[config.mk]
export PLATFORM = asap7
export DESIGN_NAME = parametric_election_ctrl_flat
export DESIGN_NICKNAME = d
export VERILOG_FILES = /design/src/rtl/election_pkg.sv /design/src/rtl/parametric_election_ctrl_if.sv /design/src/rtl/election_tally.sv /design/src/rtl/parametric_election_ctrl.sv /design/src/flat_wrapper.sv
export SDC_FILE = /design/constraint.sdc
export NUM_CORES = 1
export LEC_CHECK = 0
export BUFFER_PORTS_ARGS = -buffer_cell BUFx2_ASAP7_75t_R
export CORE_MARGIN = 0.75
export CORE_UTILIZATION = 26
export CORNER = TC
export CTS_CLUSTER_DIAMETER = 8
export DETAILED_ROUTE_END_ITERATION = 12
export HOLD_SLACK_MARGIN = 6.0
export REMOVE_ABC_BUFFERS = 1
export SYNTH_ARGS = -nofsm -noshare
export SYNTH_HDL_FRONTEND = slang
export SYNTH_SLANG_ARGS = --single-unit
[constraint.sdc]
# times in ps, capacitances in fF
create_clock -name CLK -period 710 [get_ports CLK]
set_clock_uncertainty 5 [all_clocks]
set_input_delay 106.5 -clock CLK [delete_from_list [all_inputs] [get_ports CLK]]
set_output_delay 106.5 -clock CLK [all_outputs]
set_load 3 [all_outputs]
[src/rtl/election_pkg.sv]
// Shared types for the parametric election controller: election phases,
// request mode encodings and the bundle of one-cycle error pulses.
package election_pkg;

    typedef enum logic [1:0] {
        PH_REG   = 2'd0,
        PH_VOTE  = 2'd1,
        PH_TALLY = 2'd2,
        PH_DONE  = 2'd3
    } phase_e;

    localparam logic [1:0] MODE_REGISTER = 2'd0;
    localparam logic [1:0] MODE_VOTE     = 2'd1;

    typedef struct packed {
        logic alreadyRegistered;
        logic notRegistered;
        logic alreadyVoted;
        logic votingHasNotStarted;
        logic registrationHasEnded;
        logic invalidRequest;
    } err_t;

endpackage

[src/rtl/parametric_election_ctrl_if.sv]
// Request/status bundle of the election controller; the master side issues
// register/vote requests, the slave side is the controller itself.
interface parametric_election_ctrl_if
    import election_pkg::*;
#(
    parameter int ID_W     = 6,
    parameter int NUM_CAND = 4,
    parameter int BOX_W    = 2
);
    localparam int CAND_W = $clog2(NUM_CAND);

    logic              in_valid;
    logic [1:0]        mode;
    logic [ID_W-1:0]   userID;
    logic [CAND_W-1:0] candidate;

    logic [BOX_W-1:0]  ballotBoxId;
    phase_e            phase;
    logic [ID_W:0]     numberOfRegisteredVoters;
    logic              AlreadyRegistered;
    logic              NotRegistered;
    logic              AlreadyVoted;
    logic              VotingHasNotStarted;
    logic              RegistrationHasEnded;
    logic              InvalidRequest;
    logic              result_valid;
    logic [CAND_W-1:0] WinnerId;
    logic [ID_W:0]     numberOfVotesWinner;
    logic              tie;

    modport master (
        output in_valid, mode, userID, candidate,
        input  ballotBoxId, phase, numberOfRegisteredVoters,
               AlreadyRegistered, NotRegistered, AlreadyVoted,
               VotingHasNotStarted, RegistrationHasEnded, InvalidRequest,
               result_valid, WinnerId, numberOfVotesWinner, tie
    );

    modport slave (
        input  in_valid, mode, userID, candidate,
        output ballotBoxId, phase, numberOfRegisteredVoters,
               AlreadyRegistered, NotRegistered, AlreadyVoted,
               VotingHasNotStarted, RegistrationHasEnded, InvalidRequest,
               result_valid, WinnerId, numberOfVotesWinner, tie
    );

endinterface

[src/rtl/election_tally.sv]
// Per-candidate vote counters plus a one-candidate-per-cycle max scan.
// While start is high the scan walks indices 0..NUM_CAND-1; done marks the last one.
module election_tally #(
    parameter int ID_W     = 6,
    parameter int NUM_CAND = 4,
    localparam int CAND_W  = $clog2(NUM_CAND)
) (
    input  logic              CLK,
    input  logic              RST,
    input  logic              voteEn,
    input  logic [CAND_W-1:0] voteCand,
    input  logic              start,
    output logic              done,
    output logic [CAND_W-1:0] winner,
    output logic [ID_W:0]     bestVotes,
    output logic              tie
);

    localparam logic [CAND_W-1:0] LAST_IDX = CAND_W'(NUM_CAND - 1);

    logic [ID_W:0]     votes [NUM_CAND];
    logic [CAND_W-1:0] idx;
    logic [ID_W:0]     curVotes;

    always_comb begin
        curVotes = '0;
        for (int i = 0; i < NUM_CAND; i++) begin
            if (idx == CAND_W'(i)) curVotes = votes[i];
        end
    end

    assign done = start && (idx == LAST_IDX);

    // Strict greater-than keeps the lowest index on equal counts.
    always_ff @(posedge CLK) begin
        if (RST) begin
            for (int i = 0; i < NUM_CAND; i++) votes[i] <= '0;
            idx       <= '0;
            winner    <= '0;
            bestVotes <= '0;
            tie       <= 1'b0;
        end else begin
            for (int i = 0; i < NUM_CAND; i++) begin
                if (voteEn && (voteCand == CAND_W'(i))) votes[i] <= votes[i] + 1'b1;
            end
            if (start) begin
                if (idx == '0) begin
                    bestVotes <= curVotes;
                    winner    <= '0;
                    tie       <= 1'b0;
                end else if (curVotes > bestVotes) begin
                    bestVotes <= curVotes;
                    winner    <= idx;
                    tie       <= 1'b0;
                end else if (curVotes == bestVotes) begin
                    tie <= 1'b1;
                end
                if (!done) idx <= idx + 1'b1;
            end
        end
    end

endmodule

[src/rtl/parametric_election_ctrl.sv]
// Timed election controller: registration window, voting window, sequential
// tally, then results held until reset. All outputs come from registers.
module parametric_election_ctrl
    import election_pkg::*;
#(
    parameter int ID_W        = 6,
    parameter int NUM_CAND    = 4,
    parameter int BOX_W       = 2,
    parameter int REG_CYCLES  = 100,
    parameter int VOTE_CYCLES = 100
) (
    input logic CLK,
    input logic RST,
    parametric_election_ctrl_if.slave bus
);

    localparam int CAND_W  = $clog2(NUM_CAND);
    localparam int DEPTH   = 2 ** ID_W;
    localparam int CNT_MAX = REG_CYCLES + VOTE_CYCLES + NUM_CAND;
    localparam int CNT_W   = $clog2(CNT_MAX + 1);

    // cycleCnt holds the number of cycles already completed since reset.
    localparam logic [CNT_W-1:0] REG_LAST  = CNT_W'(REG_CYCLES - 1);
    localparam logic [CNT_W-1:0] VOTE_LAST = CNT_W'(REG_CYCLES + VOTE_CYCLES - 1);
    localparam logic [CNT_W-1:0] CNT_SAT   = CNT_W'(CNT_MAX);

    phase_e            phase, phaseNext;
    logic [CNT_W-1:0]  cycleCnt;
    logic [DEPTH-1:0]  regMap, votedMap;
    logic [ID_W:0]     regCount;
    err_t              errNext, errQ;
    logic              doRegister, doVote;
    logic              candInvalid;
    logic              tallyStart, tallyDone;
    logic              resultValid;
    logic [BOX_W-1:0]  boxQ;
    logic [CAND_W-1:0] winnerId;
    logic [ID_W:0]     winnerVotes;
    logic              tieQ;

    assign candInvalid = {1'b0, bus.candidate} >= (CAND_W + 1)'(NUM_CAND);
    assign tallyStart  = (phase == PH_TALLY);

    always_comb begin
        phaseNext  = phase;
        errNext    = '0;
        doRegister = 1'b0;
        doVote     = 1'b0;
        case (phase)
            PH_REG: begin
                if (cycleCnt == REG_LAST) phaseNext = PH_VOTE;
                if (bus.in_valid) begin
                    if (bus.mode == MODE_REGISTER) begin
                        if (regMap[bus.userID]) errNext.alreadyRegistered = 1'b1;
                        else                    doRegister = 1'b1;
                    end else if (bus.mode == MODE_VOTE) begin
                        errNext.votingHasNotStarted = 1'b1;
                    end else begin
                        errNext.invalidRequest = 1'b1;
                    end
                end
            end
            PH_VOTE: begin
                if (cycleCnt == VOTE_LAST) phaseNext = PH_TALLY;
                if (bus.in_valid) begin
                    if (bus.mode == MODE_REGISTER) begin
                        errNext.registrationHasEnded = 1'b1;
                    end else if (bus.mode == MODE_VOTE) begin
                        if (candInvalid)                  errNext.invalidRequest = 1'b1;
                        else if (!regMap[bus.userID])     errNext.notRegistered  = 1'b1;
                        else if (votedMap[bus.userID])    errNext.alreadyVoted   = 1'b1;
                        else                              doVote = 1'b1;
                    end else begin
                        errNext.invalidRequest = 1'b1;
                    end
                end
            end
            default: begin
                if ((phase == PH_TALLY) && tallyDone) phaseNext = PH_DONE;
                if (bus.in_valid) begin
                    if (bus.mode == MODE_VOTE) errNext.registrationHasEnded = 1'b1;
                    else                       errNext.invalidRequest       = 1'b1;
                end
            end
        endcase
    end

    always_ff @(posedge CLK) begin
        if (RST) begin
            phase       <= PH_REG;
            cycleCnt    <= '0;
            regMap      <= '0;
            votedMap    <= '0;
            regCount    <= '0;
            errQ        <= '0;
            boxQ        <= '0;
            resultValid <= 1'b0;
        end else begin
            phase <= phaseNext;
            errQ  <= errNext;
            if (cycleCnt != CNT_SAT) cycleCnt <= cycleCnt + 1'b1;
            if (bus.in_valid) boxQ <= bus.userID[ID_W-1 -: BOX_W];
            if (doRegister) begin
                regMap[bus.userID] <= 1'b1;
                regCount           <= regCount + 1'b1;
            end
            if (doVote) votedMap[bus.userID] <= 1'b1;
            if (tallyStart && tallyDone) resultValid <= 1'b1;
        end
    end

    election_tally #(
        .ID_W     (ID_W),
        .NUM_CAND (NUM_CAND)
    ) tally (
        .CLK       (CLK),
        .RST       (RST),
        .voteEn    (doVote),
        .voteCand  (bus.candidate),
        .start     (tallyStart),
        .done      (tallyDone),
        .winner    (winnerId),
        .bestVotes (winnerVotes),
        .tie       (tieQ)
    );

    assign bus.phase                    = phase;
    assign bus.ballotBoxId              = boxQ;
    assign bus.numberOfRegisteredVoters = regCount;
    assign bus.AlreadyRegistered        = errQ.alreadyRegistered;
    assign bus.NotRegistered            = errQ.notRegistered;
    assign bus.AlreadyVoted             = errQ.alreadyVoted;
    assign bus.VotingHasNotStarted      = errQ.votingHasNotStarted;
    assign bus.RegistrationHasEnded     = errQ.registrationHasEnded;
    assign bus.InvalidRequest           = errQ.invalidRequest;
    assign bus.result_valid             = resultValid;
    assign bus.WinnerId                 = winnerId;
    assign bus.numberOfVotesWinner      = winnerVotes;
    assign bus.tie                      = tieQ;

endmodule

[src/flat_wrapper.sv]
// flat-port wrapper written by rule: the top's interface ports become plain ports
module parametric_election_ctrl_flat import election_pkg::*;
#(
    parameter int ID_W        = 6,
    parameter int NUM_CAND    = 4,
    parameter int BOX_W       = 2,
    parameter int REG_CYCLES  = 100,
    parameter int VOTE_CYCLES = 100
)
  (CLK, RST, bus_in_valid, bus_mode, bus_userID, bus_candidate, bus_ballotBoxId, bus_phase, bus_numberOfRegisteredVoters, bus_AlreadyRegistered, bus_NotRegistered, bus_AlreadyVoted, bus_VotingHasNotStarted, bus_RegistrationHasEnded, bus_InvalidRequest, bus_result_valid, bus_WinnerId, bus_numberOfVotesWinner, bus_tie);
  parametric_election_ctrl_if #(.ID_W(ID_W), .NUM_CAND(NUM_CAND), .BOX_W(BOX_W)) bus_i ();
  input logic CLK;
  input logic RST;
  input wire logic [$bits(bus_i.in_valid)-1:0] bus_in_valid;
  input wire logic [$bits(bus_i.mode)-1:0] bus_mode;
  input wire logic [$bits(bus_i.userID)-1:0] bus_userID;
  input wire logic [$bits(bus_i.candidate)-1:0] bus_candidate;
  output wire logic [$bits(bus_i.ballotBoxId)-1:0] bus_ballotBoxId;
  output wire logic [$bits(bus_i.phase)-1:0] bus_phase;
  output wire logic [$bits(bus_i.numberOfRegisteredVoters)-1:0] bus_numberOfRegisteredVoters;
  output wire logic [$bits(bus_i.AlreadyRegistered)-1:0] bus_AlreadyRegistered;
  output wire logic [$bits(bus_i.NotRegistered)-1:0] bus_NotRegistered;
  output wire logic [$bits(bus_i.AlreadyVoted)-1:0] bus_AlreadyVoted;
  output wire logic [$bits(bus_i.VotingHasNotStarted)-1:0] bus_VotingHasNotStarted;
  output wire logic [$bits(bus_i.RegistrationHasEnded)-1:0] bus_RegistrationHasEnded;
  output wire logic [$bits(bus_i.InvalidRequest)-1:0] bus_InvalidRequest;
  output wire logic [$bits(bus_i.result_valid)-1:0] bus_result_valid;
  output wire logic [$bits(bus_i.WinnerId)-1:0] bus_WinnerId;
  output wire logic [$bits(bus_i.numberOfVotesWinner)-1:0] bus_numberOfVotesWinner;
  output wire logic [$bits(bus_i.tie)-1:0] bus_tie;
  assign bus_i.in_valid = bus_in_valid;
  assign bus_i.mode = bus_mode;
  assign bus_i.userID = bus_userID;
  assign bus_i.candidate = bus_candidate;
  assign bus_ballotBoxId = bus_i.ballotBoxId;
  assign bus_phase = bus_i.phase;
  assign bus_numberOfRegisteredVoters = bus_i.numberOfRegisteredVoters;
  assign bus_AlreadyRegistered = bus_i.AlreadyRegistered;
  assign bus_NotRegistered = bus_i.NotRegistered;
  assign bus_AlreadyVoted = bus_i.AlreadyVoted;
  assign bus_VotingHasNotStarted = bus_i.VotingHasNotStarted;
  assign bus_RegistrationHasEnded = bus_i.RegistrationHasEnded;
  assign bus_InvalidRequest = bus_i.InvalidRequest;
  assign bus_result_valid = bus_i.result_valid;
  assign bus_WinnerId = bus_i.WinnerId;
  assign bus_numberOfVotesWinner = bus_i.numberOfVotesWinner;
  assign bus_tie = bus_i.tie;
  parametric_election_ctrl #(.ID_W(ID_W), .NUM_CAND(NUM_CAND), .BOX_W(BOX_W), .REG_CYCLES(REG_CYCLES), .VOTE_CYCLES(VOTE_CYCLES)) u_core (.CLK(CLK), .RST(RST), .bus(bus_i));
endmodule
### Word level (Yosys, flattened, before mapping)

Memory sizes are Yosys's and may differ from the RTL's.
Index checks and enable logic that the tools add are counted.

| storage, ports and cells | value |
|---|---|
| register bits | 166 |
| memory bits (writable) | 28 |
| bits of input ports | 13 |
| output and inout port bits | 28 |
| memories kept | 1 |

Memory list:

| name | depth | bits a word | read ports | clocked after memory_dff | wr ports | line | RTL |
|---|---|---|---|---|---|---|---|
| u_core.tally.votes | 4 | 7 | 4 | 0 | 4 | election_tally.sv:21 | `logic [ID_W:0] votes [NUM_CAND];` |

| operators by class | value |
|---|---|
| add/subtract/negate cells | 7 |
| $lt $le $gt $ge | 3 |
| equal/unequal tests | 15 |
| multiplexer cells | 60 |
| bitwise gates (word level) | 13 |
| reduce and logical (&&, ||, !) cells | 22 |

Operator list:

| cell | number |
|---|---|
| 64-bit OR | 2 |
| 7-bit 2-to-1 mux | 10 |
| 1-bit 2-to-1 mux | 37 |
| 7-bit by 1-bit adder with 7-bit output (second input constant) | 5 |
| 2-bit 2-to-1 mux | 7 |
| 1-bit binary-select mux with 6-bit select | 2 |
| 2-bit == test (second input constant) | 5 |
| 8-bit by 1-bit adder with 8-bit output (second input constant) | 1 |
| 2-bit by 1-bit == test with 1-bit output (second input constant) | 4 |
| 8-bit by 7-bit == test with 1-bit output (second input constant) | 1 |
| 8-bit == test (second input constant) | 1 |
| 2-bit logical NOT | 4 |
| 8-bit inequality test (second input constant) | 1 |
| 4-bit OR reduction | 2 |
| 7-bit == test | 1 |
| 7-bit > comparator | 1 |
| 1-bit logical AND | 7 |
| 6-bit by 7-bit < comparator with 1-bit output (second input constant) | 1 |
| 1-bit NOT | 7 |
| 1-bit demux with 6-bit select | 1 |
| 6-bit by 1-bit greater-or-equal comparator with 1-bit output (second input constant) | 1 |
| 2-bit AND reduction | 3 |
| 3-bit nonzero test | 2 |
| 6-bit OR reduction | 1 |
| 8 further kinds | 13 |

### Logic depth before layout (Yosys ltp)

Gate-level depths: netlist of run 1.

| logic depth | value |
|---|---|
| depth after elaboration | 13 |
| mapped depth | 12 |
| depth with buffers taken out | 8 |

### Modules after synthesis

A second synthesis of run 1 with hierarchy kept.

| second synthesis, totals | value |
|---|---|
| cell total of the unflattened synthesis | 1,182 |
| area, all modules | 150.014 um^2 |

By module, submodules not included:

| module | instances | cells an instance | area each (um^2) | seq. area each (um^2) |
|---|---|---|---|---|
| parametric_election_ctrl | 1 | 891 | 115.284 | 44.906 |
| election_tally | 1 | 291 | 34.730 | 11.664 |

### Worst setup path after synthesis of run 1

OpenSTA, ideal clock, no wires.

| timing path | value |
|---|---|
| path type | input -> register |
| from | input bus_userID[1] |
| to | register u_core.regMap[57] |
| data arrival time | 439.0 ps |
| data required time | 683.5 ps |
| slack | 244.5 ps |
| stages on the path | 12 |
| path buffers | 4 |
| cells stage by stage | BUFx6f > BUFx6f > NOR2x1 > AND2x2 > AO221x1 > OA31x2 > OR5x1 > OR3x1 > BUFx3 > BUFx3 > OR3x1 > AOI21x1 |

| between the ends | value |
|---|---|
| word-level cells in the longest chain between the ends | 6 |

RTL lines:

| what | line | RTL |
|---|---|---|
| start: declaration | flat_wrapper.sv:16 | `input wire logic [$bits(bus_i.userID)-1:0] bus_userID;` |
| 1-bit binary-select mux with 6-bit select | parametric_election_ctrl.sv:54 | `if (regMap[bus.userID]) errNext.alreadyRegistered = 1'b1;` |
| 1-bit 2-to-1 mux (implied by the code) | parametric_election_ctrl.sv:54 |  |
| 1-bit 2-to-1 mux | parametric_election_ctrl.sv:54 |  |
| 1-bit 2-to-1 mux | parametric_election_ctrl.sv:53 | `if (bus.mode == MODE_REGISTER) begin` |
| 1-bit 2-to-1 mux | parametric_election_ctrl.sv:52 | `if (bus.in_valid) begin` |
| 1-bit 2-to-1 mux | parametric_election_ctrl.sv:49 | `case (phase)` |
| end signal: assignment | parametric_election_ctrl.sv:92 | `regMap <= '0;` |
| end signal: indexed assignment | parametric_election_ctrl.sv:104 | `regMap[bus.userID] <= 1'b1;` |
| end: declaration | parametric_election_ctrl.sv:29 | `logic [DEPTH-1:0] regMap, votedMap;` |

Parallel ways exist; a longest one is shown, timed or not. The select of a mux whose other input is x is not followed.
A chain may end at the register's enable or synchronous reset.

### Worst setup path in the final report of run 1

| timing path | value |
|---|---|
| from | input bus_userID[1] |
| to | register u_core.votedMap[30] |

| between the ends | value |
|---|---|
| word-level cells in the longest chain between the ends | 8 |

RTL lines:

| what | line | RTL |
|---|---|---|
| 1-bit binary-select mux with 6-bit select | parametric_election_ctrl.sv:71 | `else if (votedMap[bus.userID]) errNext.alreadyVoted = 1'b1;` |
| 1-bit 2-to-1 mux (implied by the code) | parametric_election_ctrl.sv:71 |  |
| 1-bit 2-to-1 mux | parametric_election_ctrl.sv:71 |  |
| 1-bit 2-to-1 mux | parametric_election_ctrl.sv:70 | `else if (!regMap[bus.userID]) errNext.notRegistered = 1'b1;` |
| 1-bit 2-to-1 mux | parametric_election_ctrl.sv:68 | `end else if (bus.mode == MODE_VOTE) begin` |
| 1-bit 2-to-1 mux | parametric_election_ctrl.sv:66 | `if (bus.mode == MODE_REGISTER) begin` |
| 1-bit 2-to-1 mux | parametric_election_ctrl.sv:65 | `if (bus.in_valid) begin` |
| 1-bit 2-to-1 mux | parametric_election_ctrl.sv:49 |  |
| end signal: assignment | parametric_election_ctrl.sv:93 | `votedMap <= '0;` |
| end signal: indexed assignment | parametric_election_ctrl.sv:107 | `if (doVote) votedMap[bus.userID] <= 1'b1;` |
| end: declaration | parametric_election_ctrl.sv:29 |  |

Parallel ways exist; a longest one is shown, timed or not. The select of a mux whose other input is x is not followed.

==> metrics, run 1 <==
status=complete, no violations; Synth Warn #=1; maxcap violations=0; xor-xnor portion of the synthesized cell area=1.05%; VDD IR max=1.97 mV; worst slew pin tran=232 ps; worst min path class=in -> reg; Die X=25.7 µm; row count=89; antenna-violating nets left=0; routed wl M3=1650 µm; Reg2Reg Depth=8; Unique masters post-synth=42; clock tree buffer depth=2; max frequency=1780 MHz; M4 WL=277 µm; CTS Hold Buffers Added=0; final setup slack of the worst path=148 ps; mean routed wirelength per cell=2.57 µm; Antenna Cells=0; DR iter-0 viols=262; RSZ-0062 raised after global routing=no; Post-Syn Instances=1180; number of global-route vias before repair=9597; setup violators final=0; Fin. Hold Viols=0; Netlist Area Pre-Place=152 µm²; H-tree depth=4; CP Capture Type=flop; final wirelength=3480 µm; worst-path fanout max=35; first-pass GRT wire length=5340 µm; Crit-path slowest cell=AND2x2; Pwr per Cell Area=4440 nW/µm²; Vias/cell=8.10; r2r startpoint=u_core.tally.idx[1]; post-synthesis adder-cell area fraction=0.0862%; most frequent cells in the layout=194 x DFFHQNx1, 116 x INVx1, 107 x AOI21x1; mean area per synthesized cell=0.129 µm²; Port Buffers=40; worst skew pair latency=83 ps; crit path kind=in -> reg; most frequent CP cell=OR4x1; flop2flop setup slack=197 ps; simple-gate portion of the synthesized area=25.7%; Slew HR=27.6%; critical path arrival=610 ps; # resized after CTS=0; Die H=25.7 µm; P&R area growth vs syn=7.33%; largest net degree at the start of global routing=76; main flop type after synthesis=DFFHQNx1; Hold Path Cell Cnt=2; critical path depth=11; HPWL Detailed=2380 µm; Initial Util=26.2%; Ports=41; CP delay by family, top=simple AND/OR/NAND/NOR gates; Crit path required time=758 ps; die area=660 µm²; Tcrit/Tclk final=79.1%; worst min-delay path startpoint=bus_mode[0]; setup_tns=0 ps; asr flop ratio synth=0%; ratio of cells with drive above 1 in the final layout=22.4%; Bufs and invs on worst path=4; dpl ws=98.5 ps; total CTS buffers=17; reg2reg end=u_core.tally.bestVotes[0]; final RePlAce weighted congestion=0.563; Max Slew Vio Count=0; Clock Sinks=194; core area=580 µm²; Worst setup SP type=input port; Final Power=0.725 mW; Seq/Total Area, Yosys=37.2%; Worst Hold Path EP=u_core.bus.VotingHasNotStarted; Pleak=149 nW; #FFs+latches synth=194; crit-path cells=BUFx2 -> INVx1 -> BUFx3 -> OR4x1 -> OA211x2 -> AO21x1 -> AND5x1 -> AND2x2 -> BUFx6f -> OR4x1 -> AOI21x1; largest family of logic cells by synthesized area=compound AO/OA/AOI/OAI gates; compound-gate portion of the synthesized area=27.5%; max incr delay on CP=78 ps; Clk pin slew, worst setup/hold paths=17 ps; Final min period=562 ps; GR Overflow Total=0; postcts setup bufs=0; GRT Util Overall=6.29%; via count=11.0k; most common cell after layout, fill and taps aside=DFFHQNx1; M2 Wirelength=1500 µm; Net count, final=1176; CTS Root Buffer Type=BUFx8; CTS tree=done; DRT Pass-1 Iters=4; DRC=0
-- layer usage --
layer | up-vias | track usage (%) | part of all wire (%)
M4 | 39 | 1.61 | 8.0
M2 | 6173 | 15.8 | 43
M6 | 0 | 0 | 0
M3 | 557 | 12.1 | 48
M7 | - | 0 | 0
M1 | 4201 | - | -
M5 | 0 | 1.05 | 1.2
-- cell type report --
cell class                      instances  area [µm²]
Fill cell                            2507         417
Multi-Input combinational cell        771        82.8
Sequential cell                       194        56.6
Clock buffer                           21        6.27
Tap cell                              178        5.19
Inverter                              117        5.13
Timing Repair Buffer                   62        5.12
Clock inverter                         11        2.30
-- flip-flops by register name, summed over array words and instances, names as in the netlist, 7 cells and up --
| name | count |
|---|---|
| u_core.regMap | 64 |
| u_core.cycleCnt | 8 |
| u_core.votedMap | 64 |
| u_core.bus.numberOfRegisteredVoters | 7 |
| u_core.tally.bestVotes | 7 |
| u_core.tally.votes | 28 |
-- worst reg2reg max path: stages (launching register included) --
cell	delay, ps
DFFHQNx1	145
INVx1	83
OAI21x1	27
AO21x1	36
OA211x2	34
AND4x1	49
AO22x1	44
AO22x1	52
AOI221x1	23
-- cell usage after synthesis, drive strengths merged, types with 2 or more instances --
cell / number / area (µm²)
NAND2: 42 / 3.73
AO221: 7 / 1.02
OR2: 18 / 1.57
AO31: 5 / 1.17
AND4: 39 / 3.98
AOI22: 2 / 0.292
OAI21: 9 / 1.05
INV: 117 / 5.12
XOR2: 2 / 0.321
AOI21: 107 / 12.5
OR5: 7 / 0.816
OA31: 12 / 2.62
DFFHQN: 194 / 56.6
NOR2: 57 / 5.04
OR4: 66 / 6.74
AO32: 16 / 1.87
OA21: 51 / 5.21
NAND3: 2 / 0.452
AOI211: 5 / 0.875
XNOR2: 8 / 1.28
OA22: 2 / 0.292
NOR3: 3 / 0.481
AOI221: 11 / 2.25
AND2: 31 / 2.71
AO22: 3 / 0.394
OR3: 90 / 7.87
OA211: 30 / 3.50
AO21: 56 / 4.90
OAI22: 20 / 2.92
AND5: 6 / 0.700
AO211: 3 / 0.700
AND3: 58 / 5.07
BUF: 98 / 7.74
-- worst max path at each step --
stage                             start                       end  slack, ps
after global placement    bus_userID[1]       u_core.votedMap[30]        101
final                     bus_userID[1]       u_core.votedMap[30]        148
after detailed placement  bus_userID[1]       u_core.votedMap[30]         99
after floorplan           bus_userID[2]  u_core.tally.votes[0][4]        113
after CTS                 bus_userID[1]       u_core.votedMap[30]        172
after global routing      bus_userID[1]       u_core.votedMap[30]        148
-- report_power, final --
group	leakage, nW	total [mW]	internal [mW]	switching, mW
registers	42.5	0.330	0.327	0.00269
logic	94.6	0.0463	0.0124	0.0338
clock network	11.5	0.348	0.198	0.150
total	149	0.725	0.538	0.186
-- per-stage QoR --
step / util, % / hold slack [ps] / cells / area (µm²)
2_1_floorplan: - / 45.1 / 1082 / 144
3_3_place_gp: 26.7 / 47.3 / 1322 / 155
4_1_cts: 28.2 / 41.7 / 1354 / 163
6_report: 28.2 / 43.5 / 1354 / 163
3_5_place_dp: 26.7 / 47.8 / 1322 / 155
5_1_grt: 28.2 / 37.5 / 1354 / 163
-- cell families (layout without fill, tap and decap cells) --
group                      count (synthesis)  in the layout
and+or+nand+nor                          419            419
buffers and inverters                    215            211
xor gates and xnor gates                  10             10
adders and majority gates                  1              1
AOI/OAI and AO/OA                        341            341
DFF                                      194            194
(Power assumes the default switching activity.)
==> inputs of run 2 (changes only) <==
==> constraint.sdc (replaced) <==
# times in ps, capacitances in fF
create_clock -name CLK -period 463 [get_ports CLK]
set_clock_uncertainty 5 [all_clocks]
set_input_delay 69.45 -clock CLK [delete_from_list [all_inputs] [get_ports CLK]]
set_output_delay 69.45 -clock CLK [all_outputs]
set_load 3 [all_outputs]
==> run 2 against run 1 <==
  * Setup slack worse by 100 ps
  * Register-to-register slack got worse by 150 ps
  * First-iteration DRC count is 5.3% higher
  * Clock power up 43%
  * Critical endpoint is now u_core.tally.bestVotes[6]
  * Via count is 1.8% higher
  * Total power is 50% higher
  * Combinational power up 74%
  * Sequential share of layout area is 0.93 points lower
  * Critical path depth down 2
==> metrics, run 2 (synthesized netlist as in run 1, its figures left out) <==
CTS tree=done; Die H=25.7 µm (unchanged); ratio of cells with drive above 1 in the final layout=25.5% (+3.1 points); row count=89 (unchanged); CTS Root Buffer Type=BUFx8; first-pass GRT wire length=5340 µm (unchanged); Crit path required time=515 ps (-243 ps); mean routed wirelength per cell=2.51 µm (-2.4%); DRC=0 (unchanged); GR Overflow Total=0 (unchanged); Pleak=158 nW (+6.2%); cell area after layout=168 µm² (+2.7%); worst min-delay path startpoint=bus_in_valid; Antenna Cells=0 (unchanged); worst slew pin tran=317 ps (+85.6 ps); HPWL Detailed=2510 µm (+5.8%); H-tree depth=4 (unchanged); Placed Instances=1371 (+3.7%); GRT Util Overall=6.31% (+0.014 points); worst-path fanout max=25 (-29%); Ports=41 (unchanged); antenna-violating nets left=0 (unchanged); # resized after CTS=0 (unchanged); most frequent cells in the layout=194 x DFFHQNx1, 116 x INVx1, 107 x AOI21x1; Clk pin slew, worst setup/hold paths=16 ps (about the same); Final Power=1.09 mW (+50%); Hold Slack=10.8 ps (-32.7 ps); via count=11.2k (+1.8%); status=complete, no violations; final wirelength=3520 µm (+1.2%); worst skew pair latency=82 ps (about the same); Worst Hold Path EP=u_core.bus.InvalidRequest; reg2reg end=u_core.tally.bestVotes[6]; Worst setup SP type=flop; max frequency=2390 MHz; setup violators final=0 (unchanged); total CTS buffers=17 (unchanged); clock tree buffer depth=2 (unchanged); Placed Instance Area=160 µm² (+3.4%); Port Buffers=40 (unchanged); RSZ-0062 raised after global routing=no; Die X=25.7 µm (unchanged); worst min path class=in -> reg; postcts setup bufs=0 (unchanged); number of global-route vias before repair=9580 (-0.18%); Vias/cell=7.96 (-1.7%); Net count, final=1226 (+4.3%); final RePlAce weighted congestion=0.562 (-0.16%); Slew HR=0.849% (-27 points); Final min period=418 ps; Max Slew Vio Count=0 (unchanged); Clock Sinks=194 (unchanged); maxcap violations=0 (unchanged); Hold Path Cell Cnt=2 (unchanged); P&R area growth vs syn=10.3%; Reg2Reg Depth=9 (+1); DRT Pass-1 Iters=3 (-1); DR iter-0 viols=276 (+5.3%); r2r startpoint=u_core.tally.idx[1]; Tcrit/Tclk final=90.3%; most common cell after layout, fill and taps aside=DFFHQNx1; Initial Util=26.2% (unchanged); largest net degree at the start of global routing=97 (+28%); crit path kind=reg -> reg; core area=580 µm² (unchanged); flop2flop setup slack=45 ps (-151 ps); CP Capture Type=flop; critical path arrival=470 ps (-139 ps); largest registers=u_core.regMap x64, u_core.votedMap x64, u_core.tally.votes x28; die area=660 µm² (unchanged); Pwr per Cell Area=6470 nW/µm² (+46%); final core occ=28.9% (+0.77 points); Fin. Hold Viols=0 (unchanged); VDD IR max=3.50 mV (+78%); final non-filler cell total=1403 (+3.6%)
## run 2: how the worst max path moves through the flow
stage	startpoint	to	slack [ps]
2_1_floorplan	bus_userID[2]	u_core.tally.votes[0][4]	-97
3_3_place_gp	bus_userID[0]	u_core.bus.numberOfRegisteredVoters[4]	0.7
3_5_place_dp	bus_userID[1]	u_core.tally.votes[2][3]	1
4_1_cts	u_core.tally.idx[1]	u_core.tally.bestVotes[0]	46
5_1_grt	u_core.tally.idx[1]	u_core.tally.bestVotes[1]	35
6_report	u_core.tally.idx[1]	u_core.tally.bestVotes[6]	45
## run 2: area by class of cell
cell class,count,area (µm²)
Multi-Input combinational cell,771,82.8
Clock inverter,12,2.20
Timing Repair Buffer,112,10.5
Sequential cell,194,56.6
Tap cell,178,5.19
Clock buffer,19,5.45
Fill cell,2489,412
Inverter,117,5.13
## run 2: power by group
part / leakage (nW) / switching, mW / internal [mW]
registers: 42.5 / 0.00412 / 0.502
logic: 105 / 0.0539 / 0.0264
clock network: 10.5 / 0.231 / 0.268
total: 158 / 0.289 / 0.796
## run 2: repair_timing
item | in CTS | in global routing
hold buffers | 1 | 0
endpoints found under the setup margin | 0 | 0
hold endpoints to repair | 1 | 0
## run 2: worst max-delay path, cell delays in order (launching register included)
cell,delay (ps)
DFFHQNx1,74
BUFx6f,38
NAND2x1,12
OA211x2,36
AO21x1,35
OA211x2,38
AND4x1,32
AO22x1,44
AO22x1,50
AOI221x1,22
## run 2: through the flow
step,worst slack (ps),setup TNS [ps]
floorplan,-96.8,-7414
global placement,0.671,0
detailed placement,1.28,0
CTS,46.4,0
global route,34.7,0
finish,45.1,0
## run 2: metal layers
layer,up-vias,wire [µm],share of wire [%],track usage [%]
M1,4300,-,-,-
M2,6243,1540,44,16.1
M3,600,1670,48,12.2
M4,29,267,7.6,1.57
M5,0,37,1.1,0.720
M6,0,0,0,0
M7,-,0,0,0
==> inputs of run 3 (changes only) <==
--- a/config.mk
+++ b/config.mk
@@ -6,7 +6,6 @@
 export NUM_CORES = 1
 export LEC_CHECK = 0
 export BUFFER_PORTS_ARGS = -buffer_cell BUFx2_ASAP7_75t_R
-export CORE_MARGIN = 0.75
 export CORE_UTILIZATION = 26
 export CORNER = TC
 export CTS_CLUSTER_DIAMETER = 8
==> run 3 against run 2 <==
  * Sequential share of layout area is 0.56 points lower
  * Total power rose by 3.4%
  * Setup slack got worse by 2.1 ps
  * Fmax decreased by 0.50%
  * Critical path type unchanged
  * Largest power group is now clock
==> metrics, run 3 (synthesized netlist as in run 1, its figures left out) <==
Initial Util=26.2% (unchanged); DRT Pass-1 Iters=3 (unchanged); setup_tns=0 ps (unchanged); total CTS buffers=17 (unchanged); antenna-violating nets left=0 (unchanged); GRT Util Overall=6.16% (-0.15 points); Die H=26.2 µm (+1.9%); Tcrit/Tclk final=90.7% (+0.46 points); Die X=26.2 µm (+1.9%); # fillers=2507 (+0.72%); largest registers=u_core.regMap x64, u_core.votedMap x64, u_core.tally.votes x28; P&R area growth vs syn=12.1%; Pleak=162 nW (+2.3%); Antenna Cells=0 (unchanged); status=complete, no violations; DR iter-0 viols=238 (-14%); most common cell after layout, fill and taps aside=DFFHQNx1; DRC=0 (unchanged); mean routed wirelength per cell=2.48 µm (-1.0%); dpl ws=-13.8 ps (-15.0 ps); clock tree buffer depth=2 (unchanged); Fin. Hold Viols=0 (unchanged); first-pass GRT wire length=5370 µm (+0.47%); GR Overflow Total=0 (unchanged); worst slew pin tran=146 ps (-172 ps); critical path arrival=482 ps (+12 ps); Final min period=420 ps (+2.11 ps); Vias/cell=7.94 (-0.24%); H-tree depth=4 (unchanged); final RePlAce weighted congestion=0.558 (-0.78%); Max Slew Vio Count=0 (unchanged); Final Power=1.12 mW (+3.4%); max frequency=2380 MHz (-0.50%); Reg area=56.6 µm² (unchanged); setup violators final=0 (unchanged); Ports=41 (unchanged); worst-path fanout max=25 (unchanged); CTS tree=done; Worst setup SP type=flop; # resized after CTS=0 (unchanged); largest net degree at the start of global routing=98 (+1.0%); worst min path class=in -> reg; via count=11.2k (+0.40%); number of global-route vias before repair=9722 (+1.5%); Port Buffers=40 (unchanged); row count=89 (unchanged); core area=580 µm² (unchanged); Crit path required time=525 ps (+10 ps); final setup slack of the worst path=43.0 ps (-2.11 ps); most frequent cells in the layout=194 x DFFHQNx1, 116 x INVx1, 107 x AOI21x1; Clock Sinks=194 (unchanged); Pwr per Cell Area=6570 nW/µm² (+1.7%); RSZ-0062 raised after global routing=no; ratio of cells with drive above 1 in the final layout=26.0% (+0.54 points); worst skew pair latency=85 ps (+3 ps); CTS Root Buffer Type=BUFx8; Net count, final=1235 (+0.73%); final wirelength=3510 µm (-0.37%); area of the multi-input gates=82.8 µm² (unchanged); maxcap violations=0 (unchanged); Clk pin slew, worst setup/hold paths=15 ps (about the same); HPWL Detailed=2490 µm (-1.1%); die area=686 µm² (+3.9%); VDD IR max=4.00 mV (+14%); crit path kind=reg -> reg; CP Capture Type=flop; Slew HR=54.5% (+54 points)
## run 3: cell count changes in the layout (fill, tap and decap cells not counted)
cell | before | now
BUFx2 | 42 | 40
BUFx24 | 0 | 2
BUFx3 | 50 | 54
BUFx4f | 0 | 2
BUFx6f | 20 | 24
CKINVDCx5p33 | 1 | 2
CKINVDCx6p67 | 1 | 3
CKINVDCx9p33 | 0 | 1
INVx3 | 1 | 0
INVx5 | 4 | 2
INVx6 | 2 | 0
## run 3: power breakdown
part           internal (mW)  total (mW)  switching, mW
sequential             0.501       0.506        0.00431
clock                  0.295       0.533          0.238
combinational         0.0287      0.0830         0.0541
## run 3: path summary, 6_finish.rpt
| check | startpoint | endpoint | slack [ps] | cells after the start |
|---|---|---|---|---|
| setup / recovery | u_core.tally.idx[1] | u_core.tally.bestVotes[0] | 43 | 9 |
| hold / removal | bus_in_valid | u_core.bus.InvalidRequest | 11 | 2 |
| setup reg to reg | u_core.tally.idx[1] | u_core.tally.bestVotes[0] | 43 | 9 |
| hold reg to reg | u_core.votedMap[56] | u_core.votedMap[56] | 47 | 1 |
## run 3: through the flow
| step | hold slack (ps) | std cells | instance area, µm² | util, % |
|---|---|---|---|---|
| 5_1_grt | 9.16 | 1412 | 171 | 29.4 |
| 3_5_place_dp | 48.0 | 1379 | 161 | 27.8 |
| 2_1_floorplan | 45.1 | 1082 | 144 | - |
| 4_1_cts | 8.06 | 1411 | 170 | 29.3 |
| 6_report | 11.4 | 1412 | 171 | 29.4 |
| 3_3_place_gp | 47.5 | 1379 | 161 | 27.8 |
## run 3: layout make-up
cell class / count / share of cell area (%)
Clock buffer: 20 / 3.50
Clock inverter: 11 / 1.83
Inverter: 117 / 3.01
Multi-Input combinational cell: 771 / 48.5
Sequential cell: 194 / 33.2
Tap cell: 178 / 3.04
Timing Repair Buffer: 121 / 6.97
## run 3: worst max-delay path: stages (launching register included)
cell and delay (ps):
DFFHQNx1 73, BUFx6f 39, NAND2x1 12, OA211x2 37, AO21x1 34, XNOR2x2 34
AND4x1 49, AO22x1 44, AO22x1 52, AOI221x1 23
## run 3: repair_timing
item	4_1_cts	5_1_grt
endpoints found under the hold margin	1	0
setup buffers	0	0
hold buffers	1	0
## run 3: layer usage
layer / routed length [µm] / up-vias / track usage [%]
M1: - / 4318 / -
M2: 1540 / 6340 / 15.6
M3: 1690 / 522 / 12.0
M4: 236 / 37 / 1.29
M5: 37 / 0 / 0.975
M6: 0 / 0 / 0
M7: 0 / - / 0
